`config.mk`:
```
export PLATFORM = asap7
export DESIGN_NAME = button_debouncer
export DESIGN_NICKNAME = d
export VERILOG_FILES = /design/src/rtl/button_debouncer.sv
export SDC_FILE = /design/constraint.sdc
export NUM_CORES = 1
export LEC_CHECK = 0
export ABC_AREA = 1
export BUFFER_PORTS_ARGS = -buffer_cell BUFx2_ASAP7_75t_R
export CAP_MARGIN = 10
export CORE_MARGIN = 0.75
export CORE_UTILIZATION = 29
export CORNER = TC
export DETAILED_ROUTE_END_ITERATION = 6
export PLACE_DENSITY = 0.44
export SYNTH_ARGS = -nofsm -noshare
export SYNTH_HDL_FRONTEND = slang
export SYNTH_SLANG_ARGS = --single-unit
export TNS_END_PERCENT = 100
```
`constraint.sdc`:
```
# times in ps, capacitances in fF
create_clock -name clk -period 344 [get_ports clk]
set_input_delay 34.4 -clock clk [delete_from_list [all_inputs] [get_ports clk]]
set_output_delay 34.4 -clock clk [all_outputs]
set_load 5 [all_outputs]
```
`src/rtl/button_debouncer.sv`:
```
`default_nettype none
// ============================================================================
//  Module      : button_debouncer
//  Description : Conditions one raw, asynchronous, active-low push-button pin.
//                The pin is brought into the clk domain through a 2-FF
//                synchroniser. The synchronised level is then accepted only
//                after it has differed from the current debounced level for
//                STABLE_CYCLES+1 consecutive cycles. Outputs:
//                  db_button_out : clean level, active-low (0 = pressed)
//                  press_pulse   : one-cycle high on an accepted 1->0
//                  release_pulse : one-cycle high on an accepted 0->1
//                  bounce_count  : saturating count of aborted checks
//                Ports:
//                  clk, rst (synchronous, active-high), button_raw_in,
//                  db_button_out, press_pulse, release_pulse,
//                  bounce_count[BOUNCE_W-1:0]
//  Revision    : 1.0 - initial release
// ============================================================================
module button_debouncer #(
    parameter int STABLE_CYCLES = 1000000,
    parameter int CNT_WIDTH     = 20,
    parameter int BOUNCE_W      = 8
) (
    input  logic                clk,
    input  logic                rst,
    input  logic                button_raw_in,
    output logic                db_button_out,
    output logic                press_pulse,
    output logic                release_pulse,
    output logic [BOUNCE_W-1:0] bounce_count
);

    localparam logic [0:0] S_STABLE = 1'b0;
    localparam logic [0:0] S_CHECK  = 1'b1;

    localparam logic [CNT_WIDTH-1:0] c_stable     = CNT_WIDTH'(STABLE_CYCLES);
    localparam logic [BOUNCE_W-1:0]  c_bounce_max = {BOUNCE_W{1'b1}};

    logic                 r_sync_q1;
    logic                 r_sync_q2;
    logic [0:0]           r_state;
    logic [CNT_WIDTH-1:0] r_cnt;
    logic                 r_db;
    logic                 r_press;
    logic                 r_release;
    logic [BOUNCE_W-1:0]  r_bounce;

    logic [0:0]           w_state_nxt;
    logic [CNT_WIDTH-1:0] w_cnt_nxt;
    logic                 w_db_nxt;
    logic                 w_press_nxt;
    logic                 w_release_nxt;
    logic [BOUNCE_W-1:0]  w_bounce_nxt;

    // State register, synchroniser and registered outputs. The synchroniser
    // resets to 1 (released) so a reset never fabricates a press.
    always_ff @(posedge clk) begin
        if (rst) begin
            r_sync_q1 <= 1'b1;
            r_sync_q2 <= 1'b1;
            r_state   <= S_STABLE;
            r_cnt     <= '0;
            r_db      <= 1'b1;
            r_press   <= 1'b0;
            r_release <= 1'b0;
            r_bounce  <= '0;
        end else begin
            r_sync_q1 <= button_raw_in;
            r_sync_q2 <= r_sync_q1;
            r_state   <= w_state_nxt;
            r_cnt     <= w_cnt_nxt;
            r_db      <= w_db_nxt;
            r_press   <= w_press_nxt;
            r_release <= w_release_nxt;
            r_bounce  <= w_bounce_nxt;
        end
    end

    // Next-state logic. The counter holds the number of consecutive cycles
    // the mismatch has been seen so far; acceptance happens on the cycle
    // the mismatch is seen once more with the counter at STABLE_CYCLES.
    always_comb begin
        w_state_nxt   = r_state;
        w_cnt_nxt     = r_cnt;
        w_db_nxt      = r_db;
        w_press_nxt   = 1'b0;
        w_release_nxt = 1'b0;
        w_bounce_nxt  = r_bounce;

        case (r_state)
            S_STABLE: begin
                if (r_sync_q2 != r_db) begin
                    w_state_nxt = S_CHECK;
                    w_cnt_nxt   = {{(CNT_WIDTH-1){1'b0}}, 1'b1};
                end else begin
                    w_cnt_nxt   = '0;
                end
            end
            S_CHECK: begin
                if (r_sync_q2 == r_db) begin
                    // Input fell back before it was accepted: one bounce.
                    w_state_nxt = S_STABLE;
                    w_cnt_nxt   = '0;
                    if (r_bounce != c_bounce_max) begin
                        w_bounce_nxt = r_bounce + 1'b1;
                    end
                end else if (r_cnt == c_stable) begin
                    w_db_nxt      = r_sync_q2;
                    w_press_nxt   = ~r_sync_q2;
                    w_release_nxt = r_sync_q2;
                    w_state_nxt   = S_STABLE;
                    w_cnt_nxt     = '0;
                end else begin
                    w_cnt_nxt = r_cnt + 1'b1;
                end
            end
            default: begin
                w_state_nxt = S_STABLE;
                w_cnt_nxt   = '0;
            end
        endcase
    end

    assign db_button_out = r_db;
    assign press_pulse   = r_press;
    assign release_pulse = r_release;
    assign bounce_count  = r_bounce;

endmodule
`default_nettype wire
```
* Word level (Yosys, flattened, before mapping)
Cells that the tools add are included.
Widths: inputs -> output; s select.
** Word-level totals
- Register bits after elaboration :: 34
- Output and inout port bits :: 11
- Logic and storage cells :: 29
** Operators by class
- Add/subtract/negate cells :: 2
- Equality and inequality tests :: 4
- Multiplexer cells :: 8
- Bitwise gates (word level) :: 4
- Reductions and logical operators :: 3
** Operators by type and width (count)
- $mux 20 :: 2
- $pmux 20 s2 :: 1
- $add 20x1->20 const B :: 1
- $eq 20x20->1 const B :: 1
- $add 8x1->8 const B :: 1
- $ne 8x8->1 const B :: 1
- $reduce_and 3->1 :: 2
- $mux 1 :: 4
- $not 1->1 :: 4
- $reduce_or 4->1 :: 1
- $pmux 1 s2 :: 1
- $eq 1x1->1 :: 1
- $ne 1x1->1 :: 1

* Longest topological paths before layout
Gate-level depths: netlist of the first run.
- Word-level depth :: 4
- Gate-level depth with buffers :: 8
- Depth with buffers taken out :: 8

* Least setup slack after synthesis of the first run
OpenSTA, ideal clock, no wires.
- Path type :: reg2reg
- Start :: reg r_cnt[0]
- End :: reg r_cnt[13]
- Setup time :: 20.3 ps
- Arrival time :: 234.2 ps
- Setup slack :: 89.5 ps
- Stages on the path, launching flop included :: 9
- Period minus slack after synthesis :: 254.5 ps
- Cells stage by stage :: DFFHQNx1 NOR2x2 NAND2x2 NOR2x2 NAND2x2 NOR2x2 NAND2x1 XOR2x2 NOR2x2
** Between the ends
- Word-level cells in the longest chain between the ends :: 4
** Ends and longest elaborated chain
- start, declared :: line 42 : logic [CNT_WIDTH-1:0] r_cnt;
- start signal, assigned :: line 71 : r_cnt <= w_cnt_nxt;
- $add 20x1->20 / $eq 20x20->1 (equally long branches) :: line 114, 107
- $mux 20 * :: line 107 : end else if (r_cnt == c_stable) begin
- $mux 20 * :: line 100 : if (r_sync_q2 == r_db) begin
- $pmux 20 s2 * :: line 90 : case (r_state)
Every way passes the cells marked *; elsewhere a longest branch is shown, timed or not.
A chain may end at the register's enable or synchronous reset.

* Worst setup path in the final report of the first run
- Start :: reg r_db (netlist: db_button_out)
- End :: reg r_cnt[3]
** Between the ends
- Word-level cells in the longest chain between the ends :: 3
** Ends and longest elaborated chain
- start, declared :: line 43 : logic r_db;
- start signal, assigned :: line 72 : r_db <= w_db_nxt;
- $eq 1x1->1 :: line 100
- $mux 20 :: line 100
- $pmux 20 s2 :: line 90
Every way passes these cells.

==> results_dict.tcl, run 1 <==
set metrics [dict create \
    status "finished, final reports clean" \
    drc 0 \
    slew_headroom 0.798 \
    tns_ps 0 \
    nets 227 \
    slew_viol_final 0 \
    p_switching_uw 44.5 \
    core-area_um2 90.3 \
    cp-start-kind "register" \
    arrival_ps 307 \
    syn_area_um2 26.8 \
    finalCritPeriodShare 0.777 \
    postCtsSetupBuffers 0 \
    grt_pass1_wl_um 670 \
    min_path_type "input pin to register" \
    rows 35 \
    port_buffers 13 \
    worstSetupPathType "register to register" \
    syn_avg_cell_area_um2 0.131 \
    yosysUniqueCellTypes 24 \
    antenna_cells 0 \
    rsz0062_at_grt "false" \
    area_delta_synth_final_pct 12.8 \
    fmax_ghz 3.74 \
    tritoncts "done" \
    wl_m3_um 189 \
    initial_utilization 0.297 \
    design.die.area_um2 123 \
    grt_max_degree 15 \
    required_ps 383 \
    cts_resized 0 \
    p_clk_frac 0.334 \
    seqPwrFrac 0.637 \
    ys_ff_latch 34 \
    swShare 0.242 \
    grt-ovfl-total 0 \
    power.leakage_uw 0.0257 \
    grt_pass1_vias 1516 \
    place_congestion 0.514 \
    cp_max_fo 14 \
    synthFlopType "DFFHQNx1" \
    die_h_um 11.1 \
    cts_hold_buf 1 \
    wl_m2_um 182 \
    combPwrFrac 0.029 \
    yosysSeqAreaShare 0.370 \
    synth.net_count 207 \
    fin_crit_ps 267 \
    clkTransAtPathRegs_ps 34 \
    dr.pass1.iters 2 \
    setup_viol 0 \
    worstMarginPinSlew_ps 64.7 \
    fill_cells 447 \
    drv_cap 0 \
    dpl.hpwl_um 308 \
    hold_viol_final 0 \
    netlist_instances 204 \
    vdd_drop_max_uv 1430 \
    synthArstFlopShare 0 \
    vias_per_cell 5.20 \
    post_drt_wl_per_cell_um 1.36 \
    track_usage 0.0428 \
    hold_slack_ps 7.15 \
    io_pins 14 \
    htree_levels 2 \
    detail-route-antenna-nets 0 \
    initialDrtViolationCount 19 \
    clockBufferDepth 2 \
    power.density_mw_per_mm2 6090 \
    die_x_um 11.1 \
    finalWirelength_um 399 \
    clk_latency_ps 52 \
    cp-end-kind "register" \
    cts_root_buffer "BUFx2" \
    vias 1530 \
    finClkSkew_ps 5.48 \
    dr_wl_m4_um 18 \
    numCtsBuffers 5 \
    drive_gt1_frac 0.263 \
    yosysWarnings 1 \
    cts.sinks 34 \
    routed.top_layer "M5" \
    p_int_uw 140 \
]
==> final timing paths <==
path         slack (ps)         endpoint     startpoint  cells past startpoint
max                  77         r_cnt[3]  db_button_out                      6
min                   7  bounce_count[7]            rst                      2
min reg2reg          46        r_sync_q2      r_sync_q1                      1
max reg2reg          77         r_cnt[3]  db_button_out                      6
==> logic make-up after synthesis <==
group,synth area share
compound gates,0.0909
xor+xnor,0.0544
buf+inv,0.0783
flops,0.370
simple gates,0.406
==> through the flow <==
step	setup slack, ps	power (µW)	cells	util	area, µm²
finish	76.6	184	294	0.335	30.2
global route	65.3	190	294	0.335	30.2
CTS	75.2	187	294	0.335	30.2
detailed placement	75.4	128	286	0.328	29.6
global placement	78.1	128	286	0.328	29.6
floorplan	89.5	127	204	-	26.8
==> per-layer routing <==
layer  global-route usage  up-vias
M4                 0.0157       12
M5                 0.0149        0
M7                      0        -
M2                 0.0958      812
M1                      -      672
M3                 0.0825       34
M6                      0        0
==> sequential cells by signal, summed over array words and instances (netlist names) <==
signal and count:
r_sync_q2 1, r_sync_q1 1, db_button_out 1, bounce_count 8
r_cnt 20, press_pulse 1, release_pulse 1, r_state 1
==> synth_stat cells, types with 2 or more instances <==
| library cell | n | area, µm² |
|---|---|---|
| AND2x2 | 6 | 0.525 |
| AND3x1 | 12 | 1.05 |
| AND3x4 | 10 | 2.04 |
| AND4x1 | 4 | 0.408 |
| AO21x1 | 4 | 0.350 |
| AOI21x1 | 11 | 1.28 |
| DFFHQNx1 | 34 | 9.91 |
| INVx1 | 34 | 1.49 |
| INVx2 | 3 | 0.175 |
| INVx4 | 2 | 0.175 |
| NAND2x1 | 31 | 2.71 |
| NAND2x2 | 2 | 0.292 |
| NAND3x1 | 6 | 0.962 |
| NOR2x1 | 17 | 1.49 |
| NOR2x2 | 4 | 0.583 |
| NOR3x1 | 4 | 0.642 |
| OAI21x1 | 6 | 0.700 |
| XOR2x2 | 8 | 1.28 |
==> critical path, stage by stage, from the launching register on <==
cell      delay [ps]
DFFHQNx1          67
XOR2x2            46
AND3x4            33
INVx4              9
AOI21x1           21
BUFx3             42
AND3x4            34
==> layout make-up <==
type / instances / area (µm²) / area share
well taps: 70 / 2.04 / 0.0675
inverters: 39 / 1.84 / 0.0608
repair buffers: 15 / 1.11 / 0.0366
clock buffers: 6 / 0.481 / 0.0159
multi-input cells: 129 / 14.8 / 0.489
clock inverters: 1 / 0.0729 / 0.00241
flip-flops and latches: 34 / 9.91 / 0.328
==> cells in the final DEF (no fill, tap or decap) <==
| master | netlist | layout |
|---|---|---|
| INVx1 | 34 | 34 |
| DFFHQNx1 | 34 | 34 |
| NAND2x1 | 31 | 31 |
| BUFx2 | 0 | 19 |
| NOR2x1 | 17 | 17 |
| AND3x1 | 12 | 12 |
| AOI21x1 | 11 | 11 |
| AND3x4 | 10 | 10 |
| XOR2x2 | 8 | 8 |
| AND2x2 | 6 | 6 |
| NAND3x1 | 6 | 6 |
| OAI21x1 | 6 | 6 |
| AND4x1 | 4 | 4 |
| NOR2x2 | 4 | 4 |
| NOR3x1 | 4 | 4 |
| AO21x1 | 4 | 4 |
| INVx2 | 3 | 3 |
| INVx4 | 2 | 2 |
| NAND2x2 | 2 | 2 |
| OA21x2 | 1 | 1 |
| OR2x2 | 1 | 1 |
| XNOR2x1 | 1 | 1 |
| OR4x1 | 1 | 1 |
| INVx3 | 0 | 1 |
| BUFx4f | 1 | 1 |
| BUFx3 | 0 | 1 |
==> power by group through the flow <==
stage	Clock [µW]	Combinational [µW]	Sequential, µW
floorplan	0	4.53	122
global placement	0	5.28	123
detailed placement	0	5.23	123
CTS	63.8	5.46	117
global route	67.1	5.68	117
finish	61.6	5.35	117
Power figures use the tool's default switching activity.
==> run 2: changes to the inputs <==
--- a/config.mk
+++ b/config.mk
@@ -12,7 +12,7 @@
 export CORE_UTILIZATION = 29
 export CORNER = TC
 export DETAILED_ROUTE_END_ITERATION = 6
-export PLACE_DENSITY = 0.44
+export PLACE_DENSITY = 0.46
 export SYNTH_ARGS = -nofsm -noshare
 export SYNTH_HDL_FRONTEND = slang
 export SYNTH_SLANG_ARGS = --single-unit
==> constraint.sdc (replaced) <==
# times in ps, capacitances in fF
create_clock -name clk -period 230 [get_ports clk]
set_input_delay 23 -clock clk [delete_from_list [all_inputs] [get_ports clk]]
set_output_delay 23 -clock clk [all_outputs]
set_load 5 [all_outputs]
==> run 2 against run 1 <==
Effect of this change:
- largest power group unchanged
- power grew 86%
- final cell count grew 19%
- combinational power grew 110%
- the run now ends with setup timing unresolved
- global-route usage grew 0.44 points
==> results_dict.tcl, run 2 (synthesis gave the netlist of run 1 again) <==
set metrics [dict create \
    finalNonFillerCells 351 \
    dp_cells 332 \
    clkTransAtPathRegs_ps 36 \
    setup_ws_ps -10.0 \
    dr.pass1.iters 2 \
    grt_max_degree 12 \
    vias_per_cell 4.99 \
    grt_pass1_vias 1779 \
    post_drt_wl_per_cell_um 1.20 \
    dp_slack_ps -16.7 \
    worstMarginPinSlew_ps 67.0 \
    finClkSkew_ps 5.40 \
    arrival_ps 291 \
    port_buffers 13 \
    finalWirelength_um 420 \
    vias 1752 \
    hold_slack_ps 7.19 \
    core-area_um2 90.3 \
    initialDrtViolationCount 7 \
    design.die.area_um2 123 \
    die_h_um 11.1 \
    final_area_um2 36.7 \
    critPathSlowestCell "DFFHQNx1" \
    fill_cells 472 \
    final_common_cell "BUFx3" \
    area_delta_synth_final_pct 36.9 \
    drive_gt1_frac 0.448 \
    detail-route-antenna-nets 0 \
    grt_pass1_wl_um 743 \
    regMostFlops "r_cnt" \
    tritoncts "done" \
    wl_m2_um 189 \
    power.leakage_uw 0.0397 \
    crit_top_cell "NOR2x2" \
    wl_m3_um 199 \
    dr_wl_m4_um 21 \
    cts_root_buffer "BUFx2" \
    track_usage 0.0471 \
    clockBufferDepth 2 \
    cts.sinks 34 \
    place_congestion 0.495 \
    slew_headroom 0.791 \
    cpPeakStageDelay_ps 69 \
    power.density_mw_per_mm2 9340 \
    htree_levels 2 \
    drc 0 \
    violations "setup timing" \
    crit_chain "NOR2x2 > NAND2x2 > NOR2x2 > NAND2x2 > NOR2x2 > NAND3x1 > AND2x2 > NOR2x1" \
    nets 283 \
    clk_latency_ps 54 \
    setup_viol 16 \
    antenna_cells 0 \
    largest_reg_flops 20 \
    status "complete, but fails checks" \
    worstSetupPathType "register to register" \
    grt-ovfl-total 0 \
    fmax_ghz 4.17 \
    cp-start-kind "register" \
    cp_max_fo 5 \
    hold_viol_final 0 \
    vdd_drop_max_uv 4260 \
    numCtsBuffers 5 \
    rows 35 \
    drv_cap 0 \
    fin_crit_ps 240 \
    slew_viol_final 0 \
    io_pins 14 \
    finalCritPeriodShare 1.04 \
    layout_common_cells "BUFx3, DFFHQNx1, INVx1" \
    placed_area_um2 33.8 \
    utilization 0.406 \
    initial_utilization 0.297 \
    dpl.hpwl_um 330 \
    cp-end-kind "register" \
    die_x_um 11.1 \
    min_path_type "input pin to register" \
    required_ps 281 \
    rsz0062_at_grt "true" \
]
run 2: cell count changes in the layout (fill, tap and decap cells not counted), moves of 3 or more:
cell	change
INVx1	-3
BUFx3	+47
NAND2x2	+3
NAND2x1	-3
INVx2	+3
BUFx6f	+7
run 2: metal layers:
metal | part of all wire | GRT usage | vias up
M1 | - | - | 784
M2 | 0.45 | 0.107 | 913
M3 | 0.47 | 0.0908 | 44
M4 | 0.050 | 0.0164 | 11
M5 | 0.024 | 0.0153 | 0
M6 | 0 | 0 | 0
M7 | 0 | 0 | -
run 2: worst paths after layout:
kind,slack (ps),depth (start not counted),endpoint,start
setup / recovery,-10,8,r_cnt[18],r_cnt[0]
hold reg to reg,46,1,r_sync_q2,r_sync_q1
hold / removal,7,4,r_sync_q2,rst
setup reg to reg,-10,8,r_cnt[18],r_cnt[0]
run 2: worst max-delay path: cells and delay by family (launching register included):
family / cells / cell delay (ps)
AND/OR/NAND/NOR: 8 / 166
flip-flops: 1 / 69
run 2: cell type report:
class / instances / area (µm²) / share of cell area
timing repair buffer: 71 / 6.39 / 0.174
inverter: 39 / 1.88 / 0.0513
sequential: 34 / 9.91 / 0.270
clock buffer: 8 / 1.12 / 0.0306
multi-input combinational: 129 / 15.3 / 0.418
tap: 70 / 2.04 / 0.0556
run 2: repair_timing:
action | CTS | global route
pin swaps | 8 | 12
setup buffers | 5 | 3
gates resized for setup | 11 | 2
gates cloned | 0 | 0
endpoints found under the setup margin | 21 | 30
hold endpoints to repair | 4 | 1
hold buffers | 2 | 1
run 2: where the power goes:
part / total [µW] / switching, µW / internal [µW]
logic: 11.5 / 6.37 / 5.13
registers: 175 / 0.781 / 174
clock network: 156 / 65.1 / 91.1
total: 343 / 72.2 / 271
run 2: metrics by stage:
stage / total power (µW) / setup TNS, ps
after detailed placement: 193 / -124
after CTS: 345 / -142
after floorplan: 190 / -377
final: 343 / -93.4
after global routing: 352 / -361
after global placement: 193 / -126
